$ cat src/rtl/lvl_state_array.sv
// Per-level decision state array with a backtrack-level search engine.
// Each level holds {has_bkt, dcd_bin}. A search walks down from a start
// level one entry per cycle looking for the first level that has not been
// backtracked yet. Applying the result marks that level as backtracked and
// wipes every deeper level.
//
// state | meaning
// ------+---------------------------------------------------------------
// IDLE  | storage writable, waiting for find_start_i
// SCAN  | evaluating level scan_idx_q, storage frozen
// DONE  | one-cycle completion pulse, result registers already valid
module lvl_state_array #(
  parameter  int NUM_LVLS         = 16,
  parameter  int WIDTH_LVL        = 16,
  parameter  int WIDTH_BIN        = 10,
  localparam int WIDTH_LVL_STATES = WIDTH_BIN + 1
) (
  input  logic                                 clk,
  input  logic                                 rst,
  input  logic                                 dcd_valid_i,
  input  logic [WIDTH_LVL-1:0]                 dcd_lvl_i,
  input  logic [WIDTH_BIN-1:0]                 dcd_bin_i,
  input  logic                                 find_start_i,
  input  logic [WIDTH_LVL-1:0]                 max_lvl_i,
  output logic                                 busy_o,
  output logic                                 find_done_o,
  output logic                                 find_found_o,
  output logic [WIDTH_LVL-1:0]                 bkt_lvl_o,
  output logic [WIDTH_BIN-1:0]                 bkt_bin_o,
  input  logic                                 apply_bkt_i,
  input  logic [NUM_LVLS-1:0]                  wr_states_i,
  input  logic [WIDTH_LVL_STATES*NUM_LVLS-1:0] lvl_states_i,
  output logic [WIDTH_LVL_STATES*NUM_LVLS-1:0] lvl_states_o,
  output logic                                 lvl_ovf_o
);

  localparam int IDX_W = $clog2(NUM_LVLS);
  // One extra bit so level-range compares cannot wrap at NUM_LVLS = 2**WIDTH_LVL.
  localparam logic [WIDTH_LVL:0] NUM_W  = (WIDTH_LVL+1)'(NUM_LVLS);
  localparam logic [WIDTH_LVL:0] LAST_W = (WIDTH_LVL+1)'(NUM_LVLS - 1);
  localparam logic [IDX_W-1:0]   LAST_I = IDX_W'(NUM_LVLS - 1);

  typedef enum logic [1:0] {
    S_IDLE = 2'd0,
    S_SCAN = 2'd1,
    S_DONE = 2'd2
  } state_t;

  state_t               state_q, state_d;
  logic [IDX_W-1:0]     scan_idx_q;
  logic                 found_q;
  logic [IDX_W-1:0]     bkt_idx_q;
  logic [WIDTH_BIN-1:0] bkt_bin_q;
  logic                 ovf_q;
  logic                 has_bkt_q [NUM_LVLS];
  logic [WIDTH_BIN-1:0] dcd_bin_q [NUM_LVLS];

  logic                 scan_ld, scan_dec, res_ld, res_found;
  logic [IDX_W-1:0]     res_idx;
  logic [WIDTH_BIN-1:0] res_bin;
  logic [IDX_W-1:0]     start_idx;
  logic                 idle, apply_en, dcd_in_range, dcd_en;
  logic [IDX_W-1:0]     dcd_idx;

  assign idle         = (state_q == S_IDLE);
  assign apply_en     = idle && apply_bkt_i && found_q;
  assign dcd_in_range = ({1'b0, dcd_lvl_i} < NUM_W);
  assign dcd_en       = idle && dcd_valid_i && dcd_in_range && (dcd_lvl_i != '0);
  assign dcd_idx      = dcd_lvl_i[IDX_W-1:0];

  // Clip the requested start level to the deepest level actually stored.
  always_comb begin
    start_idx = max_lvl_i[IDX_W-1:0];
    if ({1'b0, max_lvl_i} >= LAST_W) start_idx = LAST_I;
  end

  // FSM state register.
  always_ff @(posedge clk or negedge rst) begin
    if (!rst) state_q <= S_IDLE;
    else      state_q <= state_d;
  end

  // Next-state and scan decisions; one level examined per SCAN cycle.
  always_comb begin
    state_d   = state_q;
    scan_ld   = 1'b0;
    scan_dec  = 1'b0;
    res_ld    = 1'b0;
    res_found = 1'b0;
    res_idx   = '0;
    res_bin   = '0;
    case (state_q)
      S_IDLE: begin
        if (find_start_i) begin
          state_d = S_SCAN;
          scan_ld = 1'b1;
        end
      end
      S_SCAN: begin
        if (scan_idx_q == '0) begin
          // Root reached without a candidate: unsatisfiable.
          state_d = S_DONE;
          res_ld  = 1'b1;
        end else if (!has_bkt_q[scan_idx_q]) begin
          state_d   = S_DONE;
          res_ld    = 1'b1;
          res_found = 1'b1;
          res_idx   = scan_idx_q;
          res_bin   = dcd_bin_q[scan_idx_q];
        end else begin
          scan_dec = 1'b1;
        end
      end
      S_DONE:  state_d = S_IDLE;
      default: state_d = S_IDLE;
    endcase
  end

  // Scan index, search result and overflow flag.
  always_ff @(posedge clk or negedge rst) begin
    if (!rst) begin
      scan_idx_q <= '0;
      found_q    <= 1'b0;
      bkt_idx_q  <= '0;
      bkt_bin_q  <= '0;
      ovf_q      <= 1'b0;
    end else begin
      if (scan_ld)       scan_idx_q <= start_idx;
      else if (scan_dec) scan_idx_q <= scan_idx_q - 1'b1;
      if (res_ld) begin
        found_q   <= res_found;
        bkt_idx_q <= res_idx;
        bkt_bin_q <= res_bin;
      end else if (apply_en) begin
        found_q <= 1'b0;
      end
      if (idle && dcd_valid_i && !dcd_in_range) ovf_q <= 1'b1;
    end
  end

  // Level storage; per level: direct load beats backtrack beats decision.
  always_ff @(posedge clk or negedge rst) begin
    if (!rst) begin
      for (int i = 0; i < NUM_LVLS; i++) begin
        has_bkt_q[i] <= 1'b0;
        dcd_bin_q[i] <= '0;
      end
    end else begin
      for (int i = 0; i < NUM_LVLS; i++) begin
        if (idle && wr_states_i[i]) begin
          has_bkt_q[i] <= lvl_states_i[i*WIDTH_LVL_STATES + WIDTH_BIN];
          dcd_bin_q[i] <= lvl_states_i[i*WIDTH_LVL_STATES +: WIDTH_BIN];
        end else if (apply_en && (IDX_W'(i) > bkt_idx_q)) begin
          has_bkt_q[i] <= 1'b0;
          dcd_bin_q[i] <= '0;
        end else if (apply_en && (IDX_W'(i) == bkt_idx_q)) begin
          has_bkt_q[i] <= 1'b1;
        end else if (dcd_en && (dcd_idx == IDX_W'(i))) begin
          has_bkt_q[i] <= 1'b0;
          dcd_bin_q[i] <= dcd_bin_i;
        end
      end
    end
  end

  // Packed combinational view of the storage.
  always_comb begin
    lvl_states_o = '0;
    for (int i = 0; i < NUM_LVLS; i++)
      lvl_states_o[i*WIDTH_LVL_STATES +: WIDTH_LVL_STATES] = {has_bkt_q[i], dcd_bin_q[i]};
  end

  assign busy_o       = (state_q != S_IDLE);
  assign find_done_o  = (state_q == S_DONE);
  assign find_found_o = found_q;
  assign bkt_lvl_o    = WIDTH_LVL'(bkt_idx_q);
  assign bkt_bin_o    = bkt_bin_q;
  assign lvl_ovf_o    = ovf_q;

endmodule

$ cat config.mk
export PLATFORM = ihp-sg13g2
export DESIGN_NAME = lvl_state_array
export DESIGN_NICKNAME = d
export VERILOG_FILES = /design/src/rtl/lvl_state_array.sv
export SDC_FILE = /design/constraint.sdc
export NUM_CORES = 1
export LEC_CHECK = 0
export ABC_AREA = 1
export ABC_CLOCK_PERIOD_IN_PS = 3000
export BUFFER_PORTS_ARGS = -buffer_cell sg13g2_buf_4
export CORE_MARGIN = 25
export CORE_UTILIZATION = 57
export CTS_CLUSTER_SIZE = 6
export DETAILED_ROUTE_END_ITERATION = 16
export PLACE_DENSITY = 0.88
export SLEW_MARGIN = 5
export SYNTH_ARGS = -nofsm -noshare
export SYNTH_HDL_FRONTEND = slang
export SYNTH_SLANG_ARGS = --single-unit
$ cat constraint.sdc
create_clock -name clk -period 3 [get_ports clk]
set_clock_uncertainty 0.2 [all_clocks]
set_input_delay 0.15 -clock clk [delete_from_list [all_inputs] [get_ports clk]]
set_output_delay 0.15 -clock clk [all_outputs]
set_load 0.05 [all_outputs]
* After elaboration in Yosys (flattened, before gate mapping) *
Index checks and enable logic that the tools add are counted.

operators by class
  multipliers = 0
  reductions and logical operators = 127
  shifts and indexed selects = 0
  add/sub/neg operators = 1
  bitwise gates (word level) = 1
  order comparisons = 18
  muxes and demuxes = 157
  divide/modulo/power cells = 0
  equal/unequal tests = 50

operator list
  operator               number
  $mux W10               68
  $mux W1                77
  $logic_and A1 B1 Y1    69
  $reduce_bool A4 Y1     15
  $ne A3 B3 Y1 const B   16
  $reduce_bool A3 Y1     16
  $bmux W10 S4           1
  $reduce_and A2 Y1      17
  $eq A4 B4 Y1 const A   8
  $eq A4 B4 Y1 const B   8
  $gt A4 B4 Y1 const A   8
  $mux W4                6
  $eq A3 B4 Y1 const A   4
  $eq A4 B3 Y1 const B   4
  $ge A16 B4 Y1 const B  1
  $gt A3 B4 Y1 const A   4
  $lt A16 B5 Y1 const B  1
  $reduce_bool A16 Y1    1
  $logic_not A4 Y1       3
  $eq A2 B4 Y1 const A   2
  $eq A4 B2 Y1 const B   2
  $gt A2 B4 Y1 const A   2
  $reduce_bool A2 Y1     4
  $mux W2                3
  13 further kinds       14

word-level totals
  bits in writable memories = 0
  register bits = 198
  output and inout port bits = 206
  latch bits = 0
  input bits = 239
  bits in read-only memories = 0
  logic and storage cells = 392
  memories kept = 0

* Longest topological paths before layout *
  word-level depth = 9
  mapped depth = 15
  depth with buffers taken out = 12

* Worst setup path after synthesis *
No wires, ideal clock.

  path type = register -> register
  start = reg found_q (netlist: find_found_o)
  end = reg dcd_bin_q (netlist bit lvl_states_o[11])
  library setup time = 121 ps
  buffers on the path = 2
  arrival = 1194 ps
  period minus slack after synthesis = 1515 ps
  cell stages (with the launch flop) = 14
  required time = 2679 ps
  setup slack = 1485 ps
  cell sequence = dfrbpq_1 -> nand2_1 -> nor2_2 -> buf_8 -> nand2_2 -> nor2_2 -> nand2_2 -> inv_2 -> a21oi_1 -> nand2_2 -> nand2_2 -> buf_8 -> nand2_1 -> nand2_1

between the ends
  word-level cells in the longest chain between the ends = 4
  elaborated cells on any way between the ends = 8
  those cells by class = eq/ne (1); mux (2); reduce/logical (5)

RTL lines
  element                                                         line      source
  from (decl)                                                     51        logic found_q;
  from (signal assigned)                                          131       found_q <= res_found;
  $logic_and A1 B1 Y1 *                                           66        assign apply_en = idle && apply_bkt_i && found_q;
  $logic_and A1 B1 Y1, on equally long branches                   153, 156
  $ne A3 B3 Y1 (no line), or another cell as far along            n/a
  $reduce_and A2 Y1 (no line) / $mux W10 (equally long branches)  n/a
  to (signal, indexed assignment)                                 152       dcd_bin_q[i] <= lvl_states_i[i*WIDTH_LVL_STATES +: WIDTH_BIN];
  to (signal, indexed assignment)                                 160       dcd_bin_q[i] <= dcd_bin_i;
  to (decl)                                                       56        logic [WIDTH_BIN-1:0] dcd_bin_q [NUM_LVLS];

Mark *: on every way between the ends. The rest lies on a longest branch, timed or not.
A chain may end at the register's enable or synchronous reset.

* Worst setup path in the final report *
  start = reg state_q[0]
  end = reg dcd_bin_q (netlist bit lvl_states_o[57])

between the ends
  word-level cells in the longest chain between the ends = 7
  elaborated cells on any way between the ends = 15
  those cells by class = eq/ne (1); mux (2); reduce/logical (12)

RTL lines
  element                            line  source
  from (decl)                        49    state_t state_q, state_d;
  from (signal assigned)             80    else state_q <= state_d;
  $logic_not A2 Y1 *                 65    assign idle = (state_q == S_IDLE);
  $logic_and A1 B1 Y1 (3 in series)  68    assign dcd_en = idle && dcd_valid_i && dcd_in_range && (dcd_lvl_i != '0);
  $logic_and A1 B1 Y1                158   end else if (dcd_en && (dcd_idx == IDX_W'(i))) begin
  $reduce_bool A3 Y1 (no line)       n/a
  $reduce_and A2 Y1 (no line)        n/a

Marked as above.

==> flow_summary.json <==
{
  "htreeDepth": 5,
  "hold_depth": 5,
  "antenna_cells": 0,
  "grt.total_usage": 0.2000,
  "num_rows": 52,
  "post-route-util": 0.8908,
  "drive_above_1_share": 0.2030,
  "timing.fmax_ghz": 0.3652,
  "yosysWarningCount": 1,
  "syn_avg_cell_area_sq_um": 12.80,
  "clk_latency_ns": 0.38,
  "ys_ff_latch": 198,
  "power_density_mw_per_mm2": 502.9,
  "tightestPinTransition_ns": 0.4443,
  "critical_path_class": "register to register",
  "io_pins": 445,
  "hold_viol_final": 0,
  "synth-seq-area-share": 0.4237,
  "grt_pass1_wl_microns": 136900,
  "p_leak_nw": 680.4,
  "clkSlewWorstSetupHoldPaths_ns": 0.03,
  "synthCells": 1789,
  "synth_simple_gate_area_frac": 0.3449,
  "area_growth_pct": 52.69,
  "overflow": 0,
  "min_period_ns": 2.738,
  "synth_area_leaders": "dfrbpq_1, nand2_1, nand3_1",
  "synth_ff_type": "dfrbpq_1",
  "yosys.area.top_type_share": 0.4237,
  "grt_pass1_vias": 16180,
  "wire_per_inst_microns": 37.92,
  "muxShareOfSynthArea": 0.005547,
  "worstSetupStartpointType": "register",
  "num-fill-cells": 1100,
  "tapCellCount": 0,
  "slew-limit-headroom": 0.8228,
  "postRouteAntennaNets": 0,
  "port-buffer-count": 432,
  "die_y_microns": 250.4,
  "run_status": "finished with violations",
  "grt_max_degree": 17,
  "die_area_sq_mm": 0.06272,
  "yosysMostFrequentCell": "nand2_1",
  "setup_violations": 0,
  "setup-tns-final_ns": 0,
  "rsz0062_at_grt": "no",
  "maxCapViolCount": 0,
  "worstPathMaxFanout": 8,
  "synth_top_area_cell": "dfrbpq_1",
  "postCtsSetupBuffers": 0,
  "hp-class": "input pin to register",
  "clock-sinks": 198,
  "peakVddDrop_mv": 11.09,
  "vias": 17720,
  "final-max-slew-violation-count": 0,
  "synth_comb_area_leader": "simple AND/OR/NAND/NOR gates",
  "place.gp.congestion": 0.6284,
  "ctsHoldBuffers": 266,
  "synth.cells.most_frequent": "nand2_1, dfrbpq_1, nand3_1",
  "dieWidth_microns": 250.4,
  "post_cts_resized": 0,
  "cp.required_ns": 3.06,
  "cp-end-kind": "register",
  "reg2reg_depth": 11,
  "cp.arrival_ns": 2.80,
  "core_sq_mm": 0.03925,
  "synth-compound-area-share": 0.1340,
  "root_buffer": "buf_8",
  "syn_area_sq_mm": 0.02290,
  "cts_tree": "built",
  "nets": 2811,
  "dr.pass1.iters": 5,
  "drv_fanout": 1,
  "violations": "fanout limit",
  "hpwlAfterDp_microns": 68090,
  "synthDistinctLibCells": 30,
  "cts_inserted_buffers": 49,
  "antenna_found_initial": 0,
  "initial_utilization": 0.5834,
  "synthXorXnorAreaFrac": 0.0006340,
  "via_per_inst": 6.880,
  "clock_path_buffers": 3,
  "period_share": 0.9126,
  "drcViolationCount": 0,
  "routed_wl_microns": 97670,
  "drt_iter0_drc": 2429
}
-- metal layers --
layer	GRT usage	vias to the layer above	routed length, microns
Metal1	-	7537	-
Metal2	0.4730	8131	40560
Metal3	0.2915	1950	40320
Metal4	0.05927	105	15960
Metal5	0.001720	-	824
-- kinds of logic after synthesis --
group | Yosys count
AO/OA/AOI/OAI | 323
XOR/XNOR | 1
buffers and inverters | 268
flip-flops | 198
multiplexers | 7
other | 1
AND/OR/NAND/NOR | 991
-- power breakdown --
part	internal [W]	switching [W]
Sequential	0.00532	0.000910
Clock	0.00159	0.000889
Combinational	0.00312	0.00575
-- metrics by stage --
stage | cells | setup WS (ns) | hold WS (ns) | instance area, sq um | total power, W
after floorplan | 1800 | 1.485 | 0.04701 | 22980 | 0.01094
after global placement | 2255 | 0.9495 | 0.07867 | 29080 | 0.01376
after detailed placement | 2255 | 0.9170 | 0.08476 | 29080 | 0.01394
after CTS | 2576 | 0.5622 | 0.0002927 | 34960 | 0.01692
after global routing | 2576 | 0.1883 | 0.009773 | 34960 | 0.01817
final | 2576 | 0.2621 | 0.03018 | 34960 | 0.01758
-- sequential cells by signal, indices dropped and copies added (netlist names) --
| name | cells |
|---|---|
| lvl_states_o | 176 |
| state_q | 2 |
| bkt_idx_q | 4 |
| lvl_ovf_o | 1 |
| scan_idx_q | 4 |
| find_found_o | 1 |
| bkt_bin_o | 10 |
-- critical path, cell delays in order (launching register included) --
cell and delay (ns):
dfrbpq_1 0.22, inv_4 0.04, nand2_2 0.06, buf_1 0.24, nor2_1 0.29, nand2_1 0.12, dlygate4sd3_1 0.42, o21ai_1 0.06
dlygate4sd3_1 0.42, nand3_1 0.11, dlygate4sd3_1 0.41, nand2_1 0.04
-- area by class of cell --
class | instances | area, sq um | area share
Sequential cell | 198 | 9700 | 0.2774
Timing Repair Buffer | 864 | 11820 | 0.3382
Multi-Input combinational cell | 1322 | 11110 | 0.3177
Clock buffer | 49 | 1504 | 0.04302
Tie cell | 12 | 87.09 | 0.002491
Clock inverter | 6 | 32.66 | 0.0009341
Inverter | 125 | 707.6 | 0.02024
-- layout by cell type, fill, tap and decap left out, types with 19 or more instances in the layout --
cell           instances
nor2_1               106
nand3_1              163
dfrbpq_1             198
buf_1                164
dlygate4sd3_1        266
o21ai_1              116
nand2_1              564
nor2b_1               60
buf_4                432
inv_1                122
buf_8                 33
nand4_1               27
a21oi_1              136
nand2b_1              22
nand2_2               19
a22oi_1               67
-- path summary, 6_finish.rpt --
| path | start | to | slack (ns) |
|---|---|---|---|
| max in group asynchronous | rst | lvl_states_o[170] | 1.45 |
| min in group asynchronous | rst | lvl_states_o[110] | 0.17 |
| worst max register to register | state_q[0] | lvl_states_o[57] | 0.26 |
| worst min-delay path | wr_states_i[10] | lvl_states_o[120] | 0.03 |
| worst max-delay path | state_q[0] | lvl_states_o[57] | 0.26 |
| worst min register to register | bkt_bin_o[7] | bkt_bin_o[7] | 0.10 |
No activity file was read; power rests on OpenSTA's default activity.
